==> src/rtl/result_unloader_pkg.sv <==
// Shared constants for the result unloader: word widths, the block-sum memory map
// and the sequencer state encoding.
package result_unloader_pkg;

  localparam int DATA_W       = 16;
  localparam int ADDR_W       = 5;
  localparam int INDEX_W      = 3;
  localparam int NUM_BLOCKS   = 5;
  localparam int BLOCK_STRIDE = 5;
  localparam int RESULT_OFS   = 4;
  localparam int TOTAL_ADDR   = 31;

  typedef enum logic [2:0] {
    ST_IDLE  = 3'd0,
    ST_REQ   = 3'd1,
    ST_WAIT  = 3'd2,
    ST_CAP   = 3'd3,
    ST_SEND  = 3'd4,
    ST_CHECK = 3'd5
  } state_t;

  // Indices below NUM_BLOCKS select a block sum; the one after them is the grand total.
  function automatic logic [ADDR_W-1:0] word_addr(input logic [INDEX_W-1:0] idx);
    logic [ADDR_W-1:0] addr;
    if (idx < INDEX_W'(NUM_BLOCKS))
      addr = ADDR_W'(int'(idx) * BLOCK_STRIDE + RESULT_OFS);
    else
      addr = ADDR_W'(TOTAL_ADDR);
    return addr;
  endfunction

endpackage

==> src/rtl/result_unloader.sv <==
// Re-reads the block sums and grand total after the block-sum FSM finishes,
// streams them over a valid/ready port and flags a stored-total mismatch.
module result_unloader
  import result_unloader_pkg::*;
(
  input  logic              clk,
  input  logic              reset_n,
  input  logic              sum_ready,
  output logic              mem_req,
  input  logic              mem_gnt,
  output logic [ADDR_W-1:0] mem_address,
  output logic              mem_read_en,
  input  logic [DATA_W-1:0] mem_data_out,
  output logic              out_valid,
  input  logic              out_ready,
  output logic [DATA_W-1:0] out_data,
  output logic [2:0]        out_index,
  output logic              out_last,
  output logic              check_error,
  output logic              done
);

  state_t              state;
  logic [INDEX_W-1:0]  index;
  logic [DATA_W-1:0]   acc;
  logic [DATA_W-1:0]   total;
  logic                sum_ready_prev;
  logic                start;
  logic                last_word;
  logic [ADDR_W-1:0]   next_addr;

  assign start     = sum_ready & ~sum_ready_prev;
  assign last_word = (index == INDEX_W'(NUM_BLOCKS));

  always_comb begin
    next_addr = word_addr(index);
  end

  // acc wraps mod 2^DATA_W on purpose, matching the upstream total register.
  always_ff @(posedge clk or negedge reset_n) begin
    if (!reset_n) begin
      state          <= ST_IDLE;
      index          <= '0;
      acc            <= '0;
      total          <= '0;
      sum_ready_prev <= 1'b0;
      mem_req        <= 1'b0;
      mem_address    <= '0;
      mem_read_en    <= 1'b0;
      out_valid      <= 1'b0;
      out_data       <= '0;
      out_index      <= '0;
      out_last       <= 1'b0;
      check_error    <= 1'b0;
      done           <= 1'b0;
    end else begin
      sum_ready_prev <= sum_ready;
      done           <= 1'b0;
      case (state)
        ST_IDLE: begin
          if (start) begin
            state       <= ST_REQ;
            mem_req     <= 1'b1;
            index       <= '0;
            acc         <= '0;
            total       <= '0;
            check_error <= 1'b0;
          end
        end
        ST_REQ: begin
          if (mem_gnt) begin
            mem_address <= next_addr;
            mem_read_en <= 1'b1;
            state       <= ST_WAIT;
          end
        end
        ST_WAIT: begin
          mem_read_en <= 1'b0;
          state       <= ST_CAP;
        end
        ST_CAP: begin
          out_data  <= mem_data_out;
          out_index <= index;
          out_valid <= 1'b1;
          out_last  <= last_word;
          if (last_word)
            total <= mem_data_out;
          else
            acc <= acc + mem_data_out;
          state <= ST_SEND;
        end
        ST_SEND: begin
          if (out_ready) begin
            out_valid <= 1'b0;
            index     <= index + 1'b1;
            state     <= last_word ? ST_CHECK : ST_REQ;
          end
        end
        ST_CHECK: begin
          check_error <= (acc != total);
          done        <= 1'b1;
          mem_req     <= 1'b0;
          state       <= ST_IDLE;
        end
        default: state <= ST_IDLE;
      endcase
    end
  end

endmodule

==> config.mk <==
export PLATFORM = asap7
export DESIGN_NAME = result_unloader
export DESIGN_NICKNAME = d
export VERILOG_FILES = /design/src/rtl/result_unloader_pkg.sv /design/src/rtl/result_unloader.sv
export SDC_FILE = /design/constraint.sdc
export NUM_CORES = 1
export LEC_CHECK = 0
export BUFFER_PORTS_ARGS = -buffer_cell BUFx2_ASAP7_75t_R
export CORE_AREA = 1 1 14.9 9.6
export CORNER = TC
export CTS_BUF_LIST = BUFx4_ASAP7_75t_R
export DETAILED_ROUTE_END_ITERATION = 6
export DIE_AREA = 0 0 15.9 10.6
export GPL_TIMING_DRIVEN = 0
export PLACE_DENSITY = 0.78
export SLEW_MARGIN = 20
export SYNTH_ARGS = -nofsm -noshare
export SYNTH_HDL_FRONTEND = slang
export SYNTH_SLANG_ARGS = --single-unit
==> constraint.sdc <==
# times in ps, capacitances in fF
create_clock -name clk -period 330 [get_ports clk]
set_input_delay 66 -clock clk [delete_from_list [all_inputs] [get_ports clk]]
set_output_delay 66 -clock clk [all_outputs]
set_load 3 [all_outputs]
==> impl_metrics.csv, run 1 <==
group,metric,value,unit
run_status,status,"finished with violations",
run_status,violations,"negative setup slack",
cts,clkTransAtPathRegs,23,ps
worst_setup_path,path_cells,"INVx2, AND2x4, FAx1, INVx1, MAJx2, MAJx2, AO21x2, OR4x1, AND3x2, OA211x2, AOI21x1",
synth,ys_types,40,
worst_setup_path,cp.arrival,405,ps
worst_setup_path,path_buf_inv,2,
final_layout,nets,615,
timing,setup_ws,-30.2,ps
worst_hold_path,hp-class,"primary input to register",
final_layout,nFillCells,630,
worst_setup_path,worstPathRequired,375,ps
global_routing,overflow,0,
placement,io_buffers,49,
worst_setup_path,slowest_stage,"DFFASRHQNx1",
pwr,finalPower,1.24,mW
timing,skew,4.70,ps
final_layout,most-common-layout-cells,"72 x INVx1, 69 x DFFASRHQNx1, 69 x TIEHIx1",
placement,place_congestion,0.600,
pwr,p_leak,52.8,nW
synth,syn_area,62.1,um2
synth,syn_inst,444,
global_routing,grtUsageTotal,9.94,%
worst_setup_path,startpoint_type,"register",
final_layout,final_common_cell,"INVx1",
final_layout,drive_above_1_share,37.6,%
cts,cts_tree,"built",
global_routing,grt_pass1_vias,4405,
timing,period_share,109,%
floorplanning,core_area,116,um2
timing,timing.slew.headroom,33.9,%
timing,rsz0062_at_grt,"yes",
timing,worstMarginPinSlew,212,ps
cts,cts_buffers,9,
final_layout,regArea,26.2,um2
placement,dp_hpwl,988,um
drt,post_drt_via_cell_ratio,7.21,
synth,syn_area_per_cell,0.140,um2
worst_setup_path,endpoint_kind,"register",
final_layout,multiInputGateArea,31.1,um2
synth,async_reset_ff_share,100,%
worst_setup_path,crit_top_cell,"MAJx2",
drt,routed_wl,1.34,mm
pwr,power.density,16800,nW/um2
cts,clockBufferDepth,2,
drt,vias,4761,
floorplanning,die_h,10.6,um
drt,first_pass_iters,4,
cts,worstSkewPairLatency,64,ps
floorplanning,dieWidth,15.9,um
final_layout,areaGrowthSynthToFinish,18.8,%
synth,synth_flop_cell,"DFFASRHQNx1",
synth,ys_seq_area_share,42.1,%
global_routing,grt_max_degree,70,
drt,wl_per_cell,2.03,um
cts,h-tree-depth,3,
final_layout,diodes,0,
worst_setup_path,crit_type,"register to register",
timing,final-setup-viol-count,6,
worst_setup_path,cpPeakStageDelay,67,ps
placement,place_ws,-68.3,ps
timing,hold_ws,18.1,ps
drt,drcViolationCount,0,
synth,yosys_warnings,1,
drt,final_antenna_net_count,0,
final_layout,final_cells,660,
timing,hold_viol_final,0,
cts,root_buffer,"BUFx4",
placement,dp_cells,623,
timing,slew_viol_final,0,
worst_setup_path,worst-path-max-fanout,5,
pwr,ir_drop,3610,uV
timing,period_minus_slack,360,ps
timing,fmax,2.78,GHz
floorplanning,rows,31,
worst_setup_path,cpLargestDelayFamily,"adder cells",
synth,synth_seq_cells,69,
global_routing,grt_pass1_wl,2.12,mm
flow_run,maxCapViolations,0,
floorplanning,ios,51,
cts,cts.sinks,69,
floorplanning,die-area,169,um2
floorplanning,start_util,53.7,%
drt,drt_iter0_markers,176,
[stage by stage]
stage,cell area (um2),setup TNS [ps],util (%)
floorplan,65.1,-79.9,-
global placement,70.4,-224,60.9
detailed placement,70.5,-242,60.9
CTS,73.4,-64.3,63.4
global route,73.7,-155,63.7
finish,73.7,-119,63.7
[power breakdown]
group	total [mW]	switching [mW]	internal, mW	leakage (nW)
Combinational	0.724	0.365	0.359	40.4
Clock	0.144	0.0894	0.0549	1.48
Sequential	0.372	0.0542	0.317	11.0
[synth_stat cells, types with 4 or more instances]
| cell | count | area share [%] |
|---|---|---|
| AND2x2 | 40 | 5.6 |
| AND3x1 | 16 | 2.3 |
| AND4x1 | 4 | 0.66 |
| AO21x1 | 45 | 6.3 |
| AO21x2 | 4 | 0.66 |
| AO221x1 | 7 | 1.6 |
| AO22x1 | 14 | 3.0 |
| AO32x1 | 24 | 4.5 |
| AOI21x1 | 7 | 1.3 |
| BUFx2 | 17 | 2.0 |
| DFFASRHQNx1 | 69 | 42 |
| INVx1 | 73 | 5.1 |
| NAND2x1 | 15 | 2.1 |
| NOR2x1 | 5 | 0.70 |
| OA211x2 | 11 | 2.1 |
| OA21x2 | 10 | 1.6 |
| OAI21x1 | 9 | 1.7 |
| OR2x2 | 7 | 0.99 |
| OR3x1 | 5 | 0.70 |
| OR4x1 | 4 | 0.66 |
| XNOR2x2 | 18 | 4.7 |
| XOR2x2 | 13 | 3.4 |
[registers in the layout, summed over array words and instances (netlist names)]
register / cells
acc: 16
out_data: 16
total: 16
mem_address: 5
index: 3
out_index: 3
state: 3
check_error: 1
done: 1
mem_read_en: 1
mem_req: 1
out_last: 1
out_valid: 1
sum_ready_prev: 1
[routing by layer]
layer  global-route usage [%]  part of all wire [%]  wire (um)  vias up
M4                       3.20                    14        187       40
M1                          -                     -          -     1748
M7                          0                     0          0        -
M5                       2.59                   2.7         36        0
M3                       17.7                    44        594      365
M6                          0                     0          0        0
M2                       25.6                    39        518     2608
[final timing paths]
path                           startpoint             end  slack (ps)  cells past startpoint
max                                acc[0]         acc[12]         -30                     11
max in group asynchronous         reset_n    out_data[10]         247                      1
min                             sum_ready  sum_ready_prev          18                      2
min in group asynchronous         reset_n        state[0]          35                      1
max reg2reg                        acc[0]         acc[12]         -30                     11
min reg2reg                mem_address[0]  mem_address[0]          58                      1
[timing repair]
| item | in CTS | in global routing |
|---|---|---|
| hold buffers | 0 | 1 |
| setup buffers | 17 | 4 |
| resized for setup | 3 | 2 |
| endpoints found under the setup margin | 9 | 9 |
| pin swaps | 12 | 12 |
| hold endpoints to repair | 0 | 1 |
[cell type report]
cell class              count  share of cell area (%)
inverters                  77                    4.71
tie cells                  69                    4.09
plain buffers              19                    1.98
multi-input cells         278                    42.1
clock buffers               9                    1.25
well taps                  62                    2.45
flip-flops and latches     69                    35.5
clock inverters             7                   0.593
repair buffers             70                    7.33
[logic make-up (layout without fill, tap and decap cells)]
logic type | count (synthesis) | count (layout) | share of synthesized area (%)
simple gates | 100 | 100 | 14.6
other cells | 1 | 69 | 0.0705
compound gates | 141 | 141 | 25.7
xor+xnor | 34 | 34 | 8.85
flops | 69 | 69 | 42.1
fa+ha+maj | 3 | 3 | 0.752
buf+inv | 96 | 182 | 7.91
(Power assumes the default switching activity.)
==> run 2, diff against run 1 <==
--- a/config.mk
+++ b/config.mk
@@ -13,6 +13,7 @@
 export DIE_AREA = 0 0 15.9 10.6
 export GPL_TIMING_DRIVEN = 0
 export PLACE_DENSITY = 0.78
+export RECOVER_POWER = 25
 export SLEW_MARGIN = 20
 export SYNTH_ARGS = -nofsm -noshare
 export SYNTH_HDL_FRONTEND = slang
==> run 2 against run 1 <==
- the run still ends with negative setup slack unresolved
- first-iteration DRC count stayed put
- hold slack stayed put
- count of clock-buffer cells in the layout stayed put
- sequential power hardly changed
- utilization hardly changed
- die area stayed put
- clock skew stayed put
- final cell count stayed put
- worst setup slack stayed put
- critical endpoint unchanged
- largest cell class unchanged
- highest routed layer unchanged
==> impl_metrics.csv, run 2 (synthesis results as in run 1) <==
group,metric,value,unit
run_status,status,"finished with violations",
run_status,violations,"negative setup slack",
timing,setup_tns,-119,ps
floorplanning,dieWidth,15.9,um
final_layout,areaGrowthSynthToFinish,18.8,%
cts,h-tree-depth,3,
worst_setup_path,cpLargestDelayFamily,"adder cells",
worst_setup_path,slowest_stage,"DFFASRHQNx1",
placement,dpl_cell_area,70.5,um2
pwr,ir_drop,3610,uV
drt,vias,4761,
final_layout,reg.largest.list,"acc (16), out_data (16), total (16)",
floorplanning,rows,31,
timing,fmax,2.78,GHz
worst_setup_path,endpoint_kind,"register",
drt,drcViolationCount,0,
timing,hold_ws,18.1,ps
timing,setup_ws,-30.2,ps
pwr,power.density,16800,nW/um2
floorplanning,ios,51,
placement,place_congestion,0.600,
worst_setup_path,worstRegToRegCells,11,
worst_hold_path,hp-class,"primary input to register",
global_routing,grt_pass1_vias,4405,
worst_setup_path,cp.arrival,405,ps
cts,cts.sinks,69,
placement,dp_hpwl,988,um
cts,clockBufferDepth,2,
timing,period_share,109,%
floorplanning,die_h,10.6,um
timing,skew,4.70,ps
floorplanning,core_area,116,um2
worst_setup_path,cpPeakStageDelay,67,ps
worst_setup_path,crit_type,"register to register",
cts,root_buffer,"BUFx4",
final_layout,nets,615,
final_layout,final_common_cell,"INVx1",
worst_setup_path,path_cells,"INVx2, AND2x4, FAx1, INVx1, MAJx2, MAJx2, AO21x2, OR4x1, AND3x2, OA211x2, AOI21x1",
timing,period_minus_slack,360,ps
floorplanning,start_util,53.7,%
timing,rsz0062_at_grt,"yes",
final_layout,stdcell_area,73.7,um2
flow_run,maxCapViolations,0,
timing,final-setup-viol-count,6,
final_layout,diodes,0,
drt,post_drt_via_cell_ratio,7.21,
placement,dp_cells,623,
timing,slew_viol_final,0,
placement,io_buffers,49,
worst_setup_path,startpoint_type,"register",
global_routing,grt_pass1_wl,2.12,mm
timing,worstMarginPinSlew,305,ps
worst_setup_path,worstSetupPathDepth,11,
final_layout,drive_above_1_share,37.6,%
cts,cts_tree,"built",
worst_setup_path,worst-path-max-fanout,5,
global_routing,overflow,0,
worst_setup_path,crit_top_cell,"MAJx2",
drt,drt_iter0_markers,176,
drt,wl_per_cell,2.03,um
cts,clkTransAtPathRegs,23,ps
final_layout,nFillCells,629,
cts,cts_buffers,9,
drt,final_antenna_net_count,0,
final_layout,final_cells,660,
floorplanning,die-area,169,um2
global_routing,grtUsageTotal,9.94,%
worst_hold_path,min_path_cells,2,
worst_setup_path,worstPathRequired,375,ps
timing,timing.slew.headroom,4.76,%
final_layout,most-common-layout-cells,"72 x INVx1, 69 x DFFASRHQNx1, 69 x TIEHIx1",
worst_setup_path,path_buf_inv,2,
global_routing,grt_max_degree,70,
cts,worstSkewPairLatency,64,ps
drt,first_pass_iters,4,
timing,hold_viol_final,0,
drt,routed_wl,1.34,mm
pwr,p_leak,52.8,nW
pwr,finalPower,1.24,mW
run 2: per-stage QoR:
stage	util (%)	setup slack [ps]
2_1_floorplan	-	-32.8
3_3_place_gp	60.9	-65.7
3_5_place_dp	60.9	-68.3
4_1_cts	63.4	-24.4
5_1_grt	63.7	-36.7
6_report	63.7	-30.2
run 2: metal layers:
metal | global-route usage (%) | up-vias | wire, um
M5 | 2.59 | 0 | 36
M3 | 17.7 | 365 | 594
M4 | 3.20 | 40 | 187
M7 | 0 | - | 0
M2 | 25.6 | 2608 | 518
M1 | - | 1748 | -
M6 | 0 | 0 | 0
run 2: final timing paths:
check	startpoint	end	slack, ps
setup / recovery	acc[0]	acc[12]	-30
hold / removal	sum_ready	sum_ready_prev	18
setup reg to reg	acc[0]	acc[12]	-30
hold reg to reg	mem_address[0]	mem_address[0]	58
max in group asynchronous	reset_n	out_data[10]	208
min in group asynchronous	reset_n	state[0]	65
run 2: final cells by class:
class	count	area, um2	share of cell area [%]
multi-input combinational	278	31.1	42.1
sequential	69	26.2	35.5
timing repair buffer	70	5.39	7.32
tap	62	1.81	2.45
tie	69	3.02	4.09
clock inverter	7	0.437	0.593
buffer	19	1.46	1.98
clock buffer	9	0.919	1.25
inverter	77	3.47	4.71
run 2: worst register-to-register path, stage by stage (launching register included):
cell and delay (ps):
DFFASRHQNx1 67, INVx2 13, AND2x4 21, FAx1 27
INVx1 14, MAJx2 29, MAJx2 32, AO21x2 33
OR4x1 37, AND3x2 22, OA211x2 34, AOI21x1 13
run 2: where the power goes:
group	total, mW	internal (mW)	switching (mW)
Combinational	0.724	0.359	0.365
Sequential	0.372	0.317	0.0542
Clock	0.144	0.0549	0.0894
run 2: what timing repair did:
item	in CTS	in global routing
endpoints found under the hold margin	0	1
setup buffers	17	4
gates resized for setup	3	2
hold buffers	0	1
setup endpoints to repair	9	9
pin swaps	12	12
==> run 3, diff against run 2 <==
--- a/config.mk
+++ b/config.mk
@@ -5,14 +5,18 @@
 export SDC_FILE = /design/constraint.sdc
 export NUM_CORES = 1
 export LEC_CHECK = 0
+export ABC_AREA = 1
 export BUFFER_PORTS_ARGS = -buffer_cell BUFx2_ASAP7_75t_R
-export CORE_AREA = 1 1 14.9 9.6
+export CELL_PAD_IN_SITES_DETAIL_PLACEMENT = 0
+export CELL_PAD_IN_SITES_GLOBAL_PLACEMENT = 1
+export CORE_AREA = 1 1 16.6 10.6
 export CORNER = TC
 export CTS_BUF_LIST = BUFx4_ASAP7_75t_R
 export DETAILED_ROUTE_END_ITERATION = 6
-export DIE_AREA = 0 0 15.9 10.6
+export DIE_AREA = 0 0 17.6 11.6
+export GPL_ROUTABILITY_DRIVEN = 0
 export GPL_TIMING_DRIVEN = 0
-export PLACE_DENSITY = 0.78
+export PLACE_DENSITY_LB_ADDON = 0.1
 export RECOVER_POWER = 25
 export SLEW_MARGIN = 20
 export SYNTH_ARGS = -nofsm -noshare
==> run 3 against run 2 <==
- the flow now finishes without violations
- synthesized cell count is 5.0% higher
- wire length fell by 2.8%
- sequential cell count stayed put
- count of clock-buffer cells in the layout did not move
- synthesized area rose by 1.2%
- sequential share of layout area about the same
- sequential power grew 11%
- power up 11%
- first-iteration DRC count fell by 70%
- critical path depth decreased by 3
==> impl_metrics.csv, run 3 <==
group,metric,value,unit
run_status,status,"complete, no violations",
floorplanning,start_util,42.8,%
timing,period_share,93.5,%
worst_setup_path,cp.arrival,355,ps
floorplanning,die_h,11.6,um
timing,setup_tns,0,ps
cts,cts_setup_buffers,0,
floorplanning,die-area,204,um2
drt,vias,4357,
worst_setup_path,r2r_slack,22,ps
cts,root_buffer,"BUFx4",
worst_setup_path,worstPathRequired,377,ps
cts,clockBufferDepth,2,
synth,async_reset_ff_share,100,%
drt,first_pass_iters,4,
synth,synthTopCellsByCount,"94 x INVx1, 69 x DFFASRHQNx1, 50 x NOR2x1",
synth,synth_seq_cells,69,
worst_setup_path,crit_type,"register to register",
drt,dr.max_layer_used,"M5",
synth,synth_top_area_share,41.6,%
drt,routed_wl,1.30,mm
drt,m3_length,534,um
floorplanning,dieWidth,17.6,um
cts,cts_buffers,9,
timing,hold_viol_final,0,
final_layout,reg.largest.list,"acc (16), out_data (16), total (16)",
worst_hold_path,hp-class,"primary input to asynchronous set/reset pin",
synth,syn_inst,466,
final_layout,final_common_cell,"INVx1",
placement,dp_hpwl,1.01,mm
synth,syn_area_per_cell,0.135,um2
pwr,ir_drop,4070,uV
worst_setup_path,cpPeakStageDelay,77,ps
timing,setup_ws,21.6,ps
synth,synth_flop_cell,"DFFASRHQNx1",
timing,timing.slew.headroom,51.7,%
placement,dp_cells,656,
global_routing,grt_pass1_wl,2.06,mm
timing,rsz0062_at_grt,"no",
synth,ys_seq_area_share,41.6,%
cts,clkTransAtPathRegs,27,ps
synth,yosys_warnings,1,
floorplanning,rows,35,
global_routing,grtUsageTotal,8.10,%
placement,place_ws,-2.09,ps
cts,h-tree-depth,3,
global_routing,grt_pass1_vias,3990,
worst_setup_path,path_cells,"INVx1, AND3x1, AND2x4, AOI21x1, INVx2, BUFx6f, NAND2x1, OAI21x1",
worst_setup_path,startpoint_type,"register",
synth,synth_area_leader_cell,"DFFASRHQNx1",
final_layout,most-common-layout-cells,"94 x INVx1, 69 x DFFASRHQNx1, 69 x TIEHIx1",
timing,period_minus_slack,308,ps
placement,dpl_cell_area,72.2,um2
drt,m2_length,624,um
timing,final-setup-viol-count,0,
cts,cts_tree,"built",
timing,fmax,3.24,GHz
final_layout,diodes,0,
worst_setup_path,path_buf_inv,3,
final_layout,stdcell_area,73.8,um2
final_layout,final_cells,674,
floorplanning,ios,51,
drt,drcViolationCount,0,
global_routing,grt_max_degree,35,
timing,skew,4.75,ps
worst_setup_path,worst-path-max-fanout,10,
synth,syn_area,62.8,um2
worst_setup_path,endpoint_kind,"register",
drt,final_antenna_net_count,0,
synth,synthTopCellsByArea,"DFFASRHQNx1 42%, NOR2x1 7.0%, INVx1 6.5%, NAND2x1 6.0%, OAI21x1 5.4%",
final_layout,nets,621,
drt,dr_wl_m4,109,um
drt,drt_iter0_markers,53,
pwr,p_leak,48.1,nW
synth,ys_types,35,
timing,worstMarginPinSlew,155,ps
synth,yosysMostFrequentCell,"INVx1",
cts,cts.sinks,69,
final_layout,drive_above_1_share,26.0,%
worst_setup_path,cpLargestDelayFamily,"simple AND/OR/NAND/NOR gates",
global_routing,overflow,0,
floorplanning,core_area,147,um2
drt,wl_per_cell,1.93,um
drt,post_drt_via_cell_ratio,6.46,
timing,hold_ws,9.56,ps
worst_setup_path,slowest_stage,"DFFASRHQNx1",
final_layout,areaGrowthSynthToFinish,17.5,%
worst_setup_path,rr_startpoint,"index[0]",
worst_setup_path,timing.rr.end,"acc[10]",
timing,slew_viol_final,0,
pwr,power.density,18700,nW/um2
flow_run,maxCapViolations,0,
worst_setup_path,worstRegToRegCells,8,
placement,io_buffers,50,
cts,worstSkewPairLatency,66,ps
-- run 3: changes by cell type after synthesis, moves of 10 or more --
cell / change
AO32x1: -23
INVx1: +21
AO21x1: -12
BUFx2: -10
OAI21x1: +20
NAND2x1: +28
NOR2x1: +45
AND2x2: -32
AO22x2: +13
AOI21x1: +16
-- run 3: area by class of cell --
| cell class | instances | area, um2 |
|---|---|---|
| Inverter | 98 | 4.36 |
| Buffer | 11 | 0.948 |
| Tie cell | 69 | 3.02 |
| Multi-Input combinational cell | 287 | 31.3 |
| Timing Repair Buffer | 54 | 3.94 |
| Clock buffer | 9 | 0.919 |
| Fill cell | 811 | 73.1 |
| Tap cell | 70 | 2.04 |
| Clock inverter | 7 | 1.12 |
| Sequential cell | 69 | 26.2 |
-- run 3: how the worst max path moves through the flow --
stage                          from       to  slack, ps  depth (start not counted)
floorplan                    acc[1]  acc[10]         52                         10
global placement    mem_data_out[0]  acc[10]         -3                         11
detailed placement  mem_data_out[0]  acc[10]         -2                         11
CTS                          acc[0]  acc[10]         22                          9
global route                 acc[1]  acc[10]          8                         10
finish                     index[0]  acc[10]         22                          8
-- run 3: cells by family (layout without fill, tap and decap cells) --
group	count (synthesis)	in the layout	share of synthesized area, %
adders and majority gates	1	1	0.325
DFF	69	69	41.6
buffers and inverters	109	179	8.45
xor gates and xnor gates	33	33	8.42
AOI/OAI and AO/OA	127	127	22.9
and+or+nand+nor	126	126	18.2
other	1	69	0.0696
-- run 3: power breakdown --
part           leakage (nW)  switching (mW)  internal [mW]
registers              11.1          0.0787          0.334
clock network          1.93           0.108         0.0619
logic                  35.1           0.451          0.347
total                  48.1           0.638          0.743
-- run 3: what timing repair did --
item                      in CTS  in global routing
gates resized for setup        0                  0
hold endpoints to repair       8                  0
hold buffers                   2                  0
-- run 3: worst register-to-register path: cells and delay by family (launching register included) --
| family | cells | stage delay (ps) |
|---|---|---|
| compound gates | 2 | 36 |
| simple gates | 3 | 91 |
| buf+inv | 3 | 86 |
| flops | 1 | 77 |
-- run 3: through the flow --
stage          utilization [%]  total power [mW]
2_1_floorplan                -              1.07
3_3_place_gp              48.7              1.21
3_5_place_dp              49.1              1.22
4_1_cts                   50.6              1.39
5_1_grt                   50.2              1.44
6_report                  50.2              1.38
-- run 3: metal layers --
metal  global-route usage (%)  up-vias
M6                          0        0
M2                       21.9     2454
M7                          0        -
M1                          -     1672
M3                       13.4      197
M4                       3.17       34
M5                       1.71        0
